`config.mk`:
```
export PLATFORM = ihp-sg13g2
export DESIGN_NAME = quad_signal_gen
export DESIGN_NICKNAME = d
export VERILOG_FILES = /design/src/rtl/quad_signal_gen.sv
export SDC_FILE = /design/constraint.sdc
export NUM_CORES = 1
export LEC_CHECK = 0
export BUFFER_PORTS_ARGS = -buffer_cell sg13g2_buf_4
export CORE_MARGIN = 20
export CORE_UTILIZATION = 30
export DETAILED_ROUTE_END_ITERATION = 8
export GPL_TIMING_DRIVEN = 0
export SETUP_SLACK_MARGIN = 0.15
export SLEW_MARGIN = 20
export SYNTH_ARGS = -nofsm -noshare
export SYNTH_HDL_FRONTEND = slang
export SYNTH_SLANG_ARGS = --single-unit
```
`constraint.sdc`:
```
create_clock -name clk -period 4.7 [get_ports clk]
set_clock_uncertainty 0.05 [all_clocks]
set_input_delay 1.41 -clock clk [delete_from_list [all_inputs] [get_ports clk]]
set_output_delay 1.41 -clock clk [all_outputs]
set_load 0.02 [all_outputs]
```
`src/rtl/quad_signal_gen.sv`:
```
// Quadrature A/B generator: plays "move N detents" commands as Gray-coded steps, P clocks per transition.
// Registered outputs change on the step edge; cmd_ready is low for the whole command and valid is ignored meanwhile.
module quad_signal_gen #(
  parameter int WIDTH     = 8,
  parameter int DIV_WIDTH = 16
) (
  input  logic                 clk,
  input  logic                 reset,
  input  logic                 cmd_valid,
  output logic                 cmd_ready,
  input  logic                 cmd_dir,
  input  logic [WIDTH-1:0]     cmd_steps,
  input  logic [DIV_WIDTH-1:0] cmd_period,
  input  logic                 abort,
  output logic                 a,
  output logic                 b,
  output logic                 busy,
  output logic                 done,
  output logic [WIDTH-1:0]     remaining
);

  typedef enum logic {IDLE, RUN} state_t;

  localparam logic [DIV_WIDTH-1:0] DIV_ONE = 1;
  localparam logic [WIDTH-1:0]     REM_ONE = 1;

  state_t               state;
  logic                 dir_q;
  logic [DIV_WIDTH-1:0] period_q;
  logic [DIV_WIDTH-1:0] div_q;
  logic                 half_q;
  logic                 abort_pend_q;
  logic [1:0]           p_q;
  logic [1:0]           p_next;
  logic                 step;
  logic [WIDTH-1:0]     rem_dec;

  assign step      = (div_q == period_q - DIV_ONE);
  assign p_next    = dir_q ? p_q + 2'd1 : p_q - 2'd1;
  assign rem_dec   = remaining - REM_ONE;
  assign busy      = (state == RUN);
  assign cmd_ready = (state == IDLE);

  always_ff @(posedge clk) begin
    if (reset) begin
      state        <= IDLE;
      dir_q        <= 1'b0;
      period_q     <= DIV_ONE;
      div_q        <= '0;
      half_q       <= 1'b0;
      abort_pend_q <= 1'b0;
      p_q          <= 2'd0;
      a            <= 1'b0;
      b            <= 1'b0;
      done         <= 1'b0;
      remaining    <= '0;
    end else begin
      done <= 1'b0;
      case (state)
        IDLE: begin
          if (cmd_valid) begin
            dir_q        <= cmd_dir;
            period_q     <= (cmd_period == '0) ? DIV_ONE : cmd_period;
            remaining    <= cmd_steps;
            div_q        <= '0;
            half_q       <= 1'b0;
            abort_pend_q <= 1'b0;
            if (cmd_steps == '0) done  <= 1'b1;
            else                 state <= RUN;
          end
        end
        RUN: begin
          if (step) begin
            // Phase 0=00, 1=10, 2=11, 3=01 as {a,b}.
            p_q    <= p_next;
            a      <= p_next[1] ^ p_next[0];
            b      <= p_next[1];
            div_q  <= '0;
            half_q <= ~half_q;
            if (half_q) begin
              if (rem_dec == '0 || abort || abort_pend_q) begin
                state        <= IDLE;
                done         <= 1'b1;
                remaining    <= '0;
                abort_pend_q <= 1'b0;
              end else begin
                remaining <= rem_dec;
              end
            end else if (abort) begin
              abort_pend_q <= 1'b1;
            end
          end else begin
            div_q <= div_q + DIV_ONE;
            if (abort) begin
              if (!half_q) begin
                state     <= IDLE;
                done      <= 1'b1;
                remaining <= '0;
              end else begin
                abort_pend_q <= 1'b1;
              end
            end
          end
        end
        default: state <= IDLE;
      endcase
    end
  end

endmodule

```
`ihp-sg13g2_excerpts/config.mk`:
```
# From ihp-sg13g2/config.mk (excerpt)
# The design's config.mk overrides what is set with ?=.
export DONT_USE_CELLS += \
sg13g2_lgcp_1 \
sg13g2_sighold \
sg13g2_slgcp_1 \
sg13g2_dfrbp_2
export IO_PLACER_V ?= Metal2
export IO_PLACER_H ?= Metal3
export MIN_ROUTING_LAYER    ?= Metal2
export MAX_ROUTING_LAYER    ?= Metal5
```
`ihp-sg13g2_excerpts/tech.lef`:
```
# From ihp-sg13g2/lef/sg13g2_tech.lef (excerpt)
LAYER Metal1
  TYPE ROUTING ;
  DIRECTION HORIZONTAL ;
  PITCH 0.42 ;
  WIDTH 0.16 ;
END Metal1
LAYER Metal2
  TYPE ROUTING ;
  DIRECTION VERTICAL ;
  PITCH 0.48 ;
  WIDTH 0.20 ;
END Metal2
LAYER Metal3
  TYPE ROUTING ;
  DIRECTION HORIZONTAL ;
  PITCH 0.42 ;
  WIDTH 0.20 ;
END Metal3
LAYER Metal4
  TYPE ROUTING ;
  DIRECTION VERTICAL ;
  PITCH 0.48 ;
  WIDTH 0.20 ;
END Metal4
LAYER Metal5
  TYPE ROUTING ;
  DIRECTION HORIZONTAL ;
  PITCH 0.42 ;
  WIDTH 0.20 ;
END Metal5
# From ihp-sg13g2/lef/sg13g2_stdcell.lef (excerpt)
SITE CoreSite
  CLASS CORE ;
  SIZE 0.48 BY 3.78 ;
END CoreSite
```
`ihp-sg13g2_excerpts/setRC.tcl`:
```
# From ihp-sg13g2/setRC.tcl (excerpt)
# kohm/um and pF/um, for estimates until the routed wires are extracted.
set_layer_rc -layer Metal2 -resistance 2.53519E-03 -capacitance 1.69121E-04
set_layer_rc -layer Metal3 -resistance 1.54329E-03 -capacitance 1.82832E-04
set_layer_rc -layer Metal4 -resistance 6.31424E-04 -capacitance 1.66454E-04
set_layer_rc -layer Metal5 -resistance 6.84051E-04 -capacitance 8.57431E-05
set_wire_rc -signal -resistance 2.07259E-03 -capacitance 1.73072E-04
set_wire_rc -clock -resistance 2.48603E-03 -capacitance 1.44812E-04
```
`ihp-sg13g2_excerpts/cells.lib`:
```
/* Parts of the Liberty data used for synthesis and timing (excerpt, values as in the source).
   Cells: for some kinds of gate, the type with the most total area after synthesis of the first
   run. It also covers part of the worst setup path after layout of the first run. Some of that
   path's arcs have their delay table, in full. The other tables are samples, cut to their first
   index points. Everything else is left out. */
/* ihp-sg13g2/lib/sg13g2_stdcell_typ_1p20V_25C.lib */
library (sg13g2_stdcell_typ_1p20V_25C) {
  delay_model : table_lookup;
  capacitive_load_unit (1,pf);
  leakage_power_unit : "1pW";
  time_unit : "1ns";
  voltage_unit : "1V";
  input_threshold_pct_fall : 50;
  input_threshold_pct_rise : 50;
  nom_temperature : 25;
  nom_voltage : 1.2;
  output_threshold_pct_fall : 50;
  output_threshold_pct_rise : 50;
  slew_lower_threshold_pct_fall : 20;
  slew_lower_threshold_pct_rise : 20;
  slew_upper_threshold_pct_fall : 80;
  slew_upper_threshold_pct_rise : 80;
  operating_conditions (sg13g2_stdcell_typ_1p20V_25C) {
    process : 1;
    temperature : 25;
    voltage : 1.2;
  }
  power_lut_template (POWER_7x7ds1) {
    variable_1 : input_transition_time;
    variable_2 : total_output_net_capacitance;
  }
  lu_table_template (TIMING_DELAY_7x7ds1) {
    variable_1 : input_net_transition;
    variable_2 : total_output_net_capacitance;
  }
  power_lut_template (passive_POWER_7x1ds1) {
    variable_1 : input_transition_time;
  }
  cell (sg13g2_a21oi_1) {
    area : 9.072;
    cell_leakage_power : 114.477;
    pin (Y) {
      direction : "output";
      function : "!((A1*A2)+B1)";
      internal_power () {
        related_pin : "B1";
        rise_power (POWER_7x7ds1) {
          index_1 ("0.0186, 0.0966, 0.174");
          index_2 ("0.001, 0.0234");
          values ( \
            "0.00220478, 0.00264468", \
            "0.00214634, 0.00240001", \
            "0.00229774, 0.00232475" \
          );
        }
      }
    }
    pin (A1) {
      direction : "input";
      capacitance : 0.00301392;
    }
    pin (A2) {
      direction : "input";
      capacitance : 0.00304949;
    }
    pin (B1) {
      direction : "input";
      capacitance : 0.00287829;
    }
  }
  cell (sg13g2_and4_1) {
    area : 14.5152;
    pin (X) {
      direction : "output";
      function : "(A*B*C*D)";
      timing () {
        related_pin : "D";
        timing_sense : positive_unate;
        timing_type : combinational;
        cell_rise (TIMING_DELAY_7x7ds1) {
          index_1 ("0.0186, 0.0966, 0.174, 0.3294, 0.6408, 1.263, 2.5074");
          index_2 ("0.001, 0.0234, 0.039, 0.0648, 0.108, 0.18, 0.3");
          values ( \
            "0.139669, 0.222515, 0.268042, 0.340424, 0.460277, 0.659686, 0.992166", \
            "0.167619, 0.250848, 0.296248, 0.368772, 0.488779, 0.688332, 1.02136", \
            "0.188147, 0.272422, 0.317811, 0.390374, 0.51056, 0.710065, 1.04319", \
            "0.219707, 0.306693, 0.352879, 0.425586, 0.545731, 0.74549, 1.07782", \
            "0.266848, 0.358678, 0.406037, 0.478739, 0.599117, 0.799065, 1.13135", \
            "0.328531, 0.433812, 0.482444, 0.556144, 0.67682, 0.876498, 1.209", \
            "0.406744, 0.535035, 0.590055, 0.667628, 0.790693, 0.991839, 1.32368" \
          );
        }
      }
    }
    pin (A) {
      direction : "input";
      capacitance : 0.00236977;
    }
    pin (B) {
      direction : "input";
      capacitance : 0.00249579;
    }
    pin (C) {
      direction : "input";
      capacitance : 0.00249119;
    }
    pin (D) {
      direction : "input";
      capacitance : 0.00249915;
    }
  }
  cell (sg13g2_buf_1) {
    area : 7.2576;
    pin (X) {
      direction : "output";
      function : "A";
      timing () {
        related_pin : "A";
        timing_sense : positive_unate;
        timing_type : combinational;
        cell_rise (TIMING_DELAY_7x7ds1) {
          index_1 ("0.0186, 0.0966, 0.174, 0.3294, 0.6408, 1.263, 2.5074");
          index_2 ("0.001, 0.0234, 0.039, 0.0648, 0.108, 0.18, 0.3");
          values ( \
            "0.0497009, 0.115315, 0.158891, 0.230819, 0.350969, 0.551218, 0.884669", \
            "0.0829743, 0.149228, 0.192875, 0.26469, 0.385024, 0.585176, 0.91895", \
            "0.103788, 0.170779, 0.214343, 0.286279, 0.406452, 0.606907, 0.940268", \
            "0.132908, 0.202704, 0.246186, 0.317797, 0.437829, 0.63809, 0.971759", \
            "0.172056, 0.249008, 0.292117, 0.363637, 0.483223, 0.683356, 1.01661", \
            "0.224761, 0.315172, 0.358203, 0.429152, 0.5489, 0.747993, 1.08054", \
            "0.295565, 0.406667, 0.45348, 0.525325, 0.64542, 0.845755, 1.1786" \
          );
        }
      }
    }
    pin (A) {
      direction : "input";
      capacitance : 0.00226339;
    }
  }
  cell (sg13g2_dfrbpq_1) {
    area : 48.9888;
    cell_leakage_power : 510.516;
    pin (Q) {
      direction : "output";
      function : "IQ";
      timing () {
        related_pin : "CLK";
        timing_sense : non_unate;
        timing_type : rising_edge;
        cell_fall (TIMING_DELAY_7x7ds1) {
          index_1 ("0.0186, 0.0966, 0.174, 0.3294, 0.6408, 1.263, 2.5074");
          index_2 ("0.001, 0.0234, 0.039, 0.0648, 0.108, 0.18, 0.3");
          values ( \
            "0.154285, 0.209118, 0.243731, 0.300859, 0.396453, 0.555453, 0.820278", \
            "0.191894, 0.246853, 0.281603, 0.338701, 0.434144, 0.593605, 0.857955", \
            "0.217177, 0.272107, 0.306819, 0.363899, 0.459339, 0.618299, 0.883161", \
            "0.253708, 0.308658, 0.343414, 0.400468, 0.495945, 0.654813, 0.919667", \
            "0.304544, 0.359502, 0.394272, 0.451322, 0.546755, 0.705678, 0.97054", \
            "0.373717, 0.428682, 0.463415, 0.520528, 0.615938, 0.774976, 1.03977", \
            "0.460282, 0.51517, 0.549932, 0.607023, 0.702482, 0.861511, 1.12629" \
          );
        }
      }
    }
    pin (CLK) {
      direction : "input";
      capacitance : 0.00276968;
      internal_power () {
        rise_power (passive_POWER_7x1ds1) {
          index_1 ("0.0186, 0.0966, 0.174");
          values ( \
            "0.0110468, 0.0106605, 0.0106869" \
          );
        }
      }
    }
    pin (D) {
      direction : "input";
      capacitance : 0.00141962;
    }
    pin (RESET_B) {
      direction : "input";
      capacitance : 0.00508666;
    }
    ff (IQ,IQN) {
      clear : "RESET_B'";
      clocked_on : "CLK";
      next_state : "D";
    }
  }
  cell (sg13g2_nand2_1) {
    area : 7.2576;
    cell_leakage_power : 81.2456;
    pin (Y) {
      direction : "output";
      function : "!(A*B)";
    }
    pin (A) {
      direction : "input";
      capacitance : 0.00288593;
    }
    pin (B) {
      direction : "input";
      capacitance : 0.00297812;
    }
  }
}
```
Cells and area after synthesis of the first run, for the excerpt's cell types

Cells by type:

| cell type        | count | area (um^2) |
|---|---|---|
| dfrbpq_1         | 48    | 2351.5 |
| a21oi_1          | 50    | 453.6 |
| nand2_1          | 59    | 428.2 |
| and4_1           | 6     | 87.1 |
| buf_1            | 12    | 87.1 |
| other types (28) | 216   | 2242.4 |
| all cells        | 391   | 5649.9 |

Slew, load and delay along the final worst setup path of the first run

With extracted wires. A load is pins plus wire; the timer also models wire resistance, so a delay can differ from the table's value at that load.

Path kind: flip-flop to flip-flop
Clock arrival at the launching flip-flop: 0.2227 ns

Arcs:

| cell type | arc      | edges        | input wire delay (ns) | input transition (ns) | load capacitance (pF) | arc delay (ns) | output arrival (ns) |
|---|---|---|---|---|---|---|---|
| dfrbpq_1  | CLK -> Q | rise -> fall | 0.0000                | 0.0459                | 0.0320                | 0.2413         | 0.4640 |
| or4_1     | A -> X   | fall -> fall | 0.0004                | 0.1036                | 0.0059                | 0.2331         | 0.6975 |
| buf_4     | A -> X   | fall -> fall | 0.0001                | 0.0498                | 0.0287                | 0.0965         | 0.7941 |
| nor4_1    | C -> Y   | fall -> rise | 0.0005                | 0.0362                | 0.0135                | 0.2526         | 1.0472 |
| mux2_1    | S -> X   | rise -> fall | 0.0002                | 0.2771                | 0.0085                | 0.2356         | 1.2829 |
| a221oi_1  | B2 -> Y  | fall -> rise | 0.0001                | 0.0499                | 0.0035                | 0.1410         | 1.4240 |
| and4_1    | D -> X   | rise -> rise | 0.0000                | 0.1129                | 0.0101                | 0.2056         | 1.6297 |
| buf_4     | A -> X   | rise -> rise | 0.0002                | 0.0641                | 0.0082                | 0.1012         | 1.7310 |
| buf_1     | A -> X   | rise -> rise | 0.0001                | 0.0277                | 0.0423                | 0.1717         | 1.9028 |
| mux2_1    | S -> X   | rise -> fall | 0.0005                | 0.1771                | 0.0095                | 0.2189         | 2.1222 |
| buf_8     | A -> X   | fall -> fall | 0.0001                | 0.0530                | 0.0093                | 0.0824         | 2.2046 |
| buf_1     | A -> X   | fall -> fall | 0.0001                | 0.0204                | 0.0472                | 0.1610         | 2.3658 |
| nor2_2    | B -> Y   | fall -> rise | 0.0013                | 0.1505                | 0.0432                | 0.2145         | 2.5816 |
| o21ai_1   | B1 -> Y  | rise -> fall | 0.0006                | 0.2000                | 0.0038                | 0.0826         | 2.6648 |
| a21oi_1   | A1 -> Y  | fall -> rise | 0.0000                | 0.0633                | 0.0041                | 0.0802         | 2.7451 |

Data arrival time: 2.7451 ns
Data required time: 4.7473 ns
Setup slack: 2.0022 ns

==> impl_metrics.yaml, run 1 <==
synth:
  synth.avg_cell_area_sq_um: 14.5
  synthCells: 391
  synth_top_area_cell: "dfrbpq_1"
  ys_seq_area_share_pct: 41.6
  yosysWarnings: 1
  yosysUniqueCellTypes: 33
  synth_seq_cells: 48
  synthTopCellsByArea: "dfrbpq_1 (42%), a21oi_1 (8.0%), nand2_1 (7.6%)"
  syn-cell-area_sq_um: 5650
  synth_top_flop_cell: "dfrbpq_1"
  yosysTopAreaCellShare_pct: 41.6
route:
  ant_nets: 0
  first_iter_violations: 174
  first_pass_iters: 4
  remaining_drc_errors: 0
  routed_via_density: 6.11
  num_vias: 3090
  post_drt_wl_per_cell_microns: 23.8
  wl_microns: 12000
cells_and_area:
  layout.cells.non_filler: 506
  fin_nets: 537
  drive_gt1_share_pct: 12.3
  num_antenna_cells: 0
  areaGrowthSynthToFinish_pct: 21.2
cts:
  ctsResizeCount: 0
  insertion_delay_ps: 230
  cts_tree: "done"
  cts.reportedPaths.clkPinSlew_ps: 50
  hold_buffers: 0
  cts-root-buf: "buf_4"
  clockBufferDepth: 2
  cts_setup_buffers: 0
  cts_inserted_buffers: 9
  cts_max_level: 3
  cts.sinks: 48
setup_path:
  arrival_ps: 2750
  critPathSlowestCell: "nor4_1"
  cp-end-kind: "flop"
  r2r_slack_ps: 2000
  crit_fanout: 8
  crit_family: "simple AND/OR/NAND/NOR gates"
  r2r_end: "remaining[5]"
  path_buf_inv: 5
  crit_type: "flop to flop"
  reg2reg_depth: 14
  worstPathCellList: "or4_1, buf_4, nor4_1, mux2_1, a221oi_1, and4_1, buf_4, buf_1, mux2_1, buf_8, buf_1, nor2_2, o21ai_1, a21oi_1"
  critical_path_depth: 14
  r2r_start: "period_q[0]"
  worst-endpoint-required_ps: 4750
  cp_slowest_stage_delay_ps: 250
  critPathLaunchType: "flop"
place:
  routabilityCongestion: 0.510
  port_buffers: 41
  dp_hpwl_microns: 9690
  dp_cells: 497
die:
  start_util_pct: 31.2
  die_y_microns: 177
  num_rows: 35
  io_pins: 42
  die-area_sq_um: 31400
  core_sq_um: 18100
  die_w_microns: 177
  tapCellCount: 0
status:
  status: "completed"
timing:
  relSlewSlack_pct: 88.1
  setup-violations-final: 0
  maxSlewViolCount: 0
  whs_ps: 261
  hold_viol: 0
  timing_worst_slew_pin_value_ps: 298
  fin_crit_sh_pct: 57.4
  tns_ps: 0
  period_minus_slack_ps: 2700
  max_clock_freq_mhz: 371
  grt_setup_unrepaired: "no"
  drv_fanout: 0
pwr:
  peakVddDrop_mv: 1.50
  power.density_nw_per_um2: 130
  leakage_nw: 728
global_route:
  grt_pass1_wl_microns: 19600
  overflow: 0
  antenna_found_initial: 0
  grt_util_all_layers_pct: 5.37
  grt_pass1_vias: 3148
  grt_max_degree: 9
min_path:
  hold-path-endpoint: "a"
  hp-class: "flop to flop"
  hp-start: "a"
  hold_path_depth: 2
flow_run:
  maxCapViolCount: 0
-- synthesized netlist by cell type, types with 6 or more instances --
cell type / number
xor2_1: 8
nor4_1: 10
and4_1: 6
nand3b_1: 11
and2_1: 11
nor2b_1: 17
nor2_1: 21
nor3_1: 9
nand4_1: 11
nand2_1: 59
nand3_1: 9
buf_1: 12
xnor2_1: 11
inv_1: 13
o21ai_1: 42
a21oi_1: 50
dfrbpq_1: 48
-- per-layer routing --
layer / routed length, microns / track usage, % / vias up / part of all wire [%]
Metal1: - / - / 1595 / -
Metal2: 6370 / 13.3 / 1414 / 53
Metal3: 5260 / 8.53 / 79 / 44
Metal4: 419 / 0.218 / 2 / 3.5
Metal5: 4 / 0 / - / 0.033
-- report_power, final --
group,switching [mW],total (mW),internal [mW]
Combinational,0.0802,0.142,0.0622
Sequential,0.0146,0.586,0.572
Clock,0.0899,0.161,0.0706
Total,0.185,0.890,0.705
-- layout make-up --
type / instances / area, sq um
buffer: 18 / 192
sequential: 48 / 2350
fill: 1181 / 11300
inverter: 13 / 70.8
timing repair buffer: 59 / 726
clock buffer: 9 / 131
multi-input combinational: 311 / 3030
tie: 48 / 348
-- registers in the layout, indices dropped and copies added (netlist names) --
register / cells
done: 1
remaining: 8
div_q: 16
p_q: 2
period_q: 16
half_q: 1
a: 1
dir_q: 1
abort_pend_q: 1
busy: 1
-- per-stage QoR --
step                cell area (sq um)  total power, mW  setup WS (ps)  util, %
finish                           6850            0.890           2000     37.8
CTS                              6850            0.897           2020     37.8
detailed placement               6720            0.735           2050     37.1
floorplan                        5990            0.678           2390        -
global placement                 6590            0.726           2200     36.4
global route                     6850            0.930           1850     37.8
-- cell families (layout without fill, tap and decap cells) --
logic type | after synthesis | after routing | share of synthesized area [%]
simple gates | 186 | 186 | 30.5
compound gates | 102 | 102 | 17.0
flops | 48 | 48 | 41.6
xor+xnor | 19 | 19 | 4.88
mux | 4 | 4 | 1.28
buf+inv | 31 | 99 | 4.66
other cells | 1 | 48 | 0.128
-- placed cells by master (no fill, tap or decap), types with 13 or more instances in the layout --
master and instances:
tiehi 48, o21ai_1 42, buf_4 54, dfrbpq_1 48, nand2_1 59, inv_1 13
buf_1 30, nor2b_1 17, a21oi_1 50, nor2_1 21
-- how the worst max path moves through the flow --
stage                      from           end
floorplan                 abort  remaining[7]
global placement          abort  remaining[7]
detailed placement  period_q[1]  remaining[5]
CTS                 period_q[1]  remaining[5]
global route        period_q[1]  remaining[2]
finish              period_q[0]  remaining[5]
-- worst reg2reg max path, stage by stage, from the launching register on --
cell and delay (ps):
dfrbpq_1 240, or4_1 230, buf_4 100, nor4_1 250
mux2_1 240, a221oi_1 140, and4_1 210, buf_4 100
buf_1 170, mux2_1 220, buf_8 80, buf_1 160
nor2_2 220, o21ai_1 80, a21oi_1 80
Note: power is estimated with default switching activity, not from simulation.
==> inputs of run 2 (changes only) <==
Settings changed: ABC_AREA from default to 1.
Clock period 4.7 ns to 2.3 ns, I/O delays scaled along.
==> impl_metrics.yaml, run 2 <==
status:
  status: "finished, violations left"
  failed_checks: "setup timing"
timing:
  hold_viol: 0
  period_minus_slack_ps: 2310
  drv_fanout: 0
  final_critical_path_setup_slack_ps: -9.13
  max_clock_freq_mhz: 433
  fin_crit_sh_pct: 100
  relSlewSlack_pct: 81.6
  grt_setup_unrepaired: "yes"
  timing_worst_slew_pin_value_ps: 461
  tns_ps: -30.3
  setup-violations-final: 5
  whs_ps: 232
  maxSlewViolCount: 0
setup_path:
  cp_slowest_stage_delay_ps: 190
  arrival_ps: 2320
  cp_common_cell: "nand3_1"
  path_buf_inv: 6
  critPathLaunchType: "flop"
  worst-endpoint-required_ps: 2310
  crit_type: "flop to flop"
  r2r_slack_ps: -9
  critPathSlowestCell: "dfrbpq_2"
  worstPathCellList: "nor2_2, nand3_1, nor3_2, nand3_1, buf_4, buf_2, o21ai_1, nand3_1, nand2_1, nor2b_2, nand3_1, nor2b_1, nand3_1, buf_4, buf_1, nand3_1, nand2_1, nor2_2, buf_8, buf_16, nand2_2, nand2_2, nor2_2"
  crit_family: "simple AND/OR/NAND/NOR gates"
  cp-end-kind: "flop"
  crit_fanout: 8
route:
  num_vias: 3327
  ant_nets: 0
  first_pass_iters: 5
  routed_via_density: 5.33
  wl_microns: 12600
  post_drt_wl_per_cell_microns: 20.3
  remaining_drc_errors: 0
  first_iter_violations: 139
synth:
  synthTopCellsByArea: "dfrbpq_1 (40%), nand2_1 (11%), nor2_1 (8.8%)"
  synth.avg_cell_area_sq_um: 12.5
  synth_top_flop_cell: "dfrbpq_1"
  yosysTopAreaCellShare_pct: 40.1
  syn-cell-area_sq_um: 5860
  ys_top_cells_by_count: "nand2_1 (88), nor2_1 (71), inv_1 (63)"
  synth_seq_cells: 48
  yosysWarnings: 1
  yosysUniqueCellTypes: 28
  ys_seq_area_share_pct: 40.1
  synth_top_area_cell: "dfrbpq_1"
  yosysMostFrequentCell: "nand2_1"
  synthCells: 467
die:
  start_util_pct: 30.9
  die-area_sq_um: 32300
  die_w_microns: 180
  io_pins: 42
  tapCellCount: 0
  num_rows: 36
  core_sq_um: 18900
  die_y_microns: 180
cells_and_area:
  mostFrequentLayoutCells: "nand2_1 (65), inv_1 (61), buf_1 (52)"
  num_antenna_cells: 0
  post-route-util_pct: 41.4
  fin_nets: 655
  layout.cells.non_filler: 624
  drive_gt1_share_pct: 23.1
  areaGrowthSynthToFinish_pct: 33.7
  largest_registers: "div_q: 16 flops, period_q: 16 flops, remaining: 8 flops"
  final_area_sq_um: 7830
  final_common_cell: "nand2_1"
place:
  dp_cells: 567
  port_buffers: 40
  dp_hpwl_microns: 9410
  routabilityCongestion: 0.527
  post-place-ws_ps: -408
  placed_area_sq_um: 6870
global_route:
  grt_pass1_wl_microns: 20000
  grt_util_all_layers_pct: 5.49
  grt_max_degree: 9
  grt_pass1_vias: 3228
  overflow: 0
  antenna_found_initial: 0
cts:
  hold_buffers: 0
  insertion_delay_ps: 180
  clockBufferDepth: 2
  cts_inserted_buffers: 9
  cts-root-buf: "buf_8"
  cts_max_level: 3
  cts.reportedPaths.clkPinSlew_ps: 30
  cts.sinks: 48
  cts_tree: "done"
pwr:
  leakage_nw: 736
  peakVddDrop_mv: 2.69
  power.density_nw_per_um2: 266
  p_total_mw: 2.08
flow_run:
  maxCapViolCount: 0
min_path:
  hp-class: "flop to flop"
run 2: layout make-up:
| cell class | count | area [sq um] |
|---|---|---|
| buffer | 17 | 180 |
| clock buffer | 9 | 212 |
| fill | 1191 | 11100 |
| inverter | 64 | 357 |
| multi-input combinational | 337 | 3150 |
| sequential | 48 | 2360 |
| tie | 48 | 348 |
| timing repair buffer | 101 | 1230 |
run 2: repair_timing:
action,CTS,global route
endpoints found under the setup margin,29,30
resized for setup,41,40
setup buffers,36,12
pin swaps,18,28
gates cloned,0,0
run 2: cell families (layout without fill, tap and decap cells):
| logic type | Yosys count | in the layout | synth area share, % |
|---|---|---|---|
| flops | 48 | 48 | 40.1 |
| other cells | 1 | 48 | 0.124 |
| compound gates | 67 | 67 | 10.5 |
| xor+xnor | 21 | 21 | 5.20 |
| buf+inv | 81 | 191 | 9.04 |
| simple gates | 249 | 249 | 35.0 |
run 2: final timing paths:
kind                 from      endpoint  cells past startpoint
min reg2reg  abort_pend_q  abort_pend_q                      2
max reg2reg   period_q[0]  remaining[4]                     23
min          abort_pend_q  abort_pend_q                      2
max           period_q[0]  remaining[4]                     23
run 2: metal layers:
metal	share of wire [%]	vias up	wire length, microns	track usage (%)
Metal5	0	-	0	0
Metal4	5.6	0	703	0
Metal3	39	103	4980	7.78
Metal2	55	1439	6960	15.0
Metal1	-	1785	-	-
run 2: report_power, final:
| group | switching (mW) | internal, mW |
|---|---|---|
| sequential | 0.0281 | 1.18 |
| combinational | 0.199 | 0.173 |
| clock | 0.214 | 0.288 |
run 2: worst min-delay path, cell delays in order, from the launching register on:
cell and delay [ps]:
dfrbpq_1 170, a21oi_1 40, nor2_1 30
==> inputs of run 3 (changes only) <==
Settings changed: PLACE_DENSITY from default to 0.53.
Clock period 2.3 ns to 2.05 ns, I/O delays scaled along.
==> impl_metrics.yaml, run 3 (same netlist as run 2, synthesis figures left out) <==
global_route:
  grt_max_degree: 9
  grt_pass1_wl_microns: 19600
  grt_util_all_layers_pct: 5.38
  antenna_found_initial: 0
  grt_pass1_vias: 3156
  overflow: 0
die:
  tapCellCount: 0
  start_util_pct: 30.9
  core_sq_um: 18900
  die-area_sq_um: 32300
  die_y_microns: 180
  num_rows: 36
  die_w_microns: 180
  io_pins: 42
cells_and_area:
  mostFrequentLayoutCells: "nand2_1 (72), buf_1 (62), inv_1 (60)"
  areaGrowthSynthToFinish_pct: 33.9
  drive_gt1_share_pct: 21.6
  largest_registers: "div_q: 16 flops, period_q: 16 flops, remaining: 8 flops"
  num_antenna_cells: 0
  layout.cells.non_filler: 629
  n_fill_cell: 1224
  fin_nets: 653
  final_common_cell: "nand2_1"
flow_run:
  maxCapViolCount: 0
pwr:
  combPwrFrac_pct: 17.0
  power.density_nw_per_um2: 304
  leakage_nw: 729
  peakVddDrop_mv: 4.03
  p_sw_uw: 504
  p_sw_share_pct: 21.1
  p_int_mw: 1.88
  p_seq_share_pct: 57.0
  pwr-share-clk_pct: 26.0
route:
  first_pass_iters: 4
  ant_nets: 0
  remaining_drc_errors: 0
  first_iter_violations: 171
  wl_microns: 12600
  routed_via_density: 5.00
  post_drt_wl_per_cell_microns: 20.0
  num_vias: 3146
status:
  failed_checks: "setup timing"
  status: "finished, violations left"
timing:
  whs_ps: 238
  period_minus_slack_ps: 2230
  grt_setup_unrepaired: "yes"
  drv_fanout: 0
  final_critical_path_setup_slack_ps: -176
  timing_worst_slew_pin_value_ps: 351
  fin_crit_sh_pct: 109
  max_clock_freq_mhz: 449
  setup-violations-final: 29
  hold_viol: 0
  relSlewSlack_pct: 86.0
  maxSlewViolCount: 0
setup_path:
  r2r_end: "remaining[4]"
  r2r_start: "period_q[0]"
  cp-end-kind: "flop"
  critPathLaunchType: "flop"
  reg2reg_depth: 24
  crit_type: "flop to flop"
  crit_fanout: 8
  worst-endpoint-required_ps: 2060
  arrival_ps: 2240
  r2r_slack_ps: -180
cts:
  insertion_delay_ps: 180
  cts.sinks: 48
  cts_tree: "done"
  hold_buffers: 0
  cts_inserted_buffers: 9
  cts.reportedPaths.clkPinSlew_ps: 30
  cts_max_level: 3
  clockBufferDepth: 2
  cts-root-buf: "buf_8"
place:
  dp_hpwl_microns: 9630
  port_buffers: 40
  dp_cells: 567
  routabilityCongestion: 0.512
min_path:
  hold-path-endpoint: "abort_pend_q"
  hold_path_depth: 2
  hp-start: "abort_pend_q"
  hp-class: "flop to flop"
run 3: cell types whose count changed in the layout (fill, tap and decap cells not counted), moves of 2 or more:
cell / previous run / this run
buf_1: 52 / 62
nand2_1: 65 / 72
nand2_2: 32 / 25
buf_2: 12 / 6
dfrbpq_1: 46 / 43
dfrbpq_2: 2 / 5
buf_4: 43 / 45
nor2_1: 51 / 53
nor2_2: 25 / 23
run 3: power groups by stage:
stage	logic, mW	clock network, mW	registers, mW
6_report	0.405	0.621	1.36
5_1_grt	0.448	0.674	1.36
4_1_cts	0.386	0.638	1.36
3_5_place_dp	0.333	0	1.37
3_3_place_gp	0.321	0	1.37
2_1_floorplan	0.207	0	1.37
run 3: per-layer routing:
layer	wire length, microns	vias up	GRT usage (%)
Metal2	7190	1314	13.8
Metal5	4	-	0
Metal1	-	1801	-
Metal4	177	2	0.0425
Metal3	5210	29	8.27
run 3: worst max-delay path: stages, from the launching register on:
cell and delay [ps]:
dfrbpq_2 180, nor2_2 60, nand3_1 130, nor3_2 110, nand3_1 90, buf_4 100, nor3_2 80, nand3_1 90
buf_4 100, nor2_2 60, buf_2 90, nand3_1 70, nand2_1 60, nand2_2 60, nand2_2 40, nand3_1 90
buf_4 110, nand3_1 50, nand2_2 70, nor2_2 110, buf_8 110, buf_16 70, nand2_2 50, nand2_2 30
nor2_2 40
run 3: through the flow:
stage / total power, mW / utilization [%] / TNS, ps / instance area, sq um / setup WS (ps)
floorplan: 1.58 / - / -23.5 / 6210 / -10.6
detailed placement: 1.70 / 36.4 / -12070 / 6890 / -631
global route: 2.49 / 41.4 / -8330 / 7850 / -332
global placement: 1.69 / 35.9 / -8970 / 6790 / -407
CTS: 2.38 / 40.3 / -2560 / 7630 / -144
finish: 2.38 / 41.4 / -2610 / 7850 / -176
run 3: worst max path at each step:
stage | startpoint | endpoint | slack (ps) | cells past startpoint
after floorplan | period_q[1] | remaining[0] | -10 | 20
after global placement | period_q[1] | remaining[4] | -410 | 21
after detailed placement | period_q[1] | remaining[4] | -630 | 22
after CTS | period_q[1] | remaining[4] | -140 | 22
after global routing | period_q[0] | remaining[4] | -330 | 24
final | period_q[0] | remaining[4] | -180 | 24
run 3: layout make-up:
cell class	count	area, sq um	area share, %
Multi-Input combinational cell	337	3120	39.8
Timing Repair Buffer	99	1210	15.4
Clock buffer	16	263	3.35
Tie cell	48	348	4.44
Sequential cell	48	2360	30.1
Buffer	17	180	2.29
Inverter	64	363	4.63
run 3: repair_timing:
action,4_1_cts,5_1_grt
gates cloned,0,0
endpoints found under the hold margin,0,0
endpoints found under the setup margin,31,31
gates resized for setup,36,31
setup buffers,35,11
pin swaps,22,27
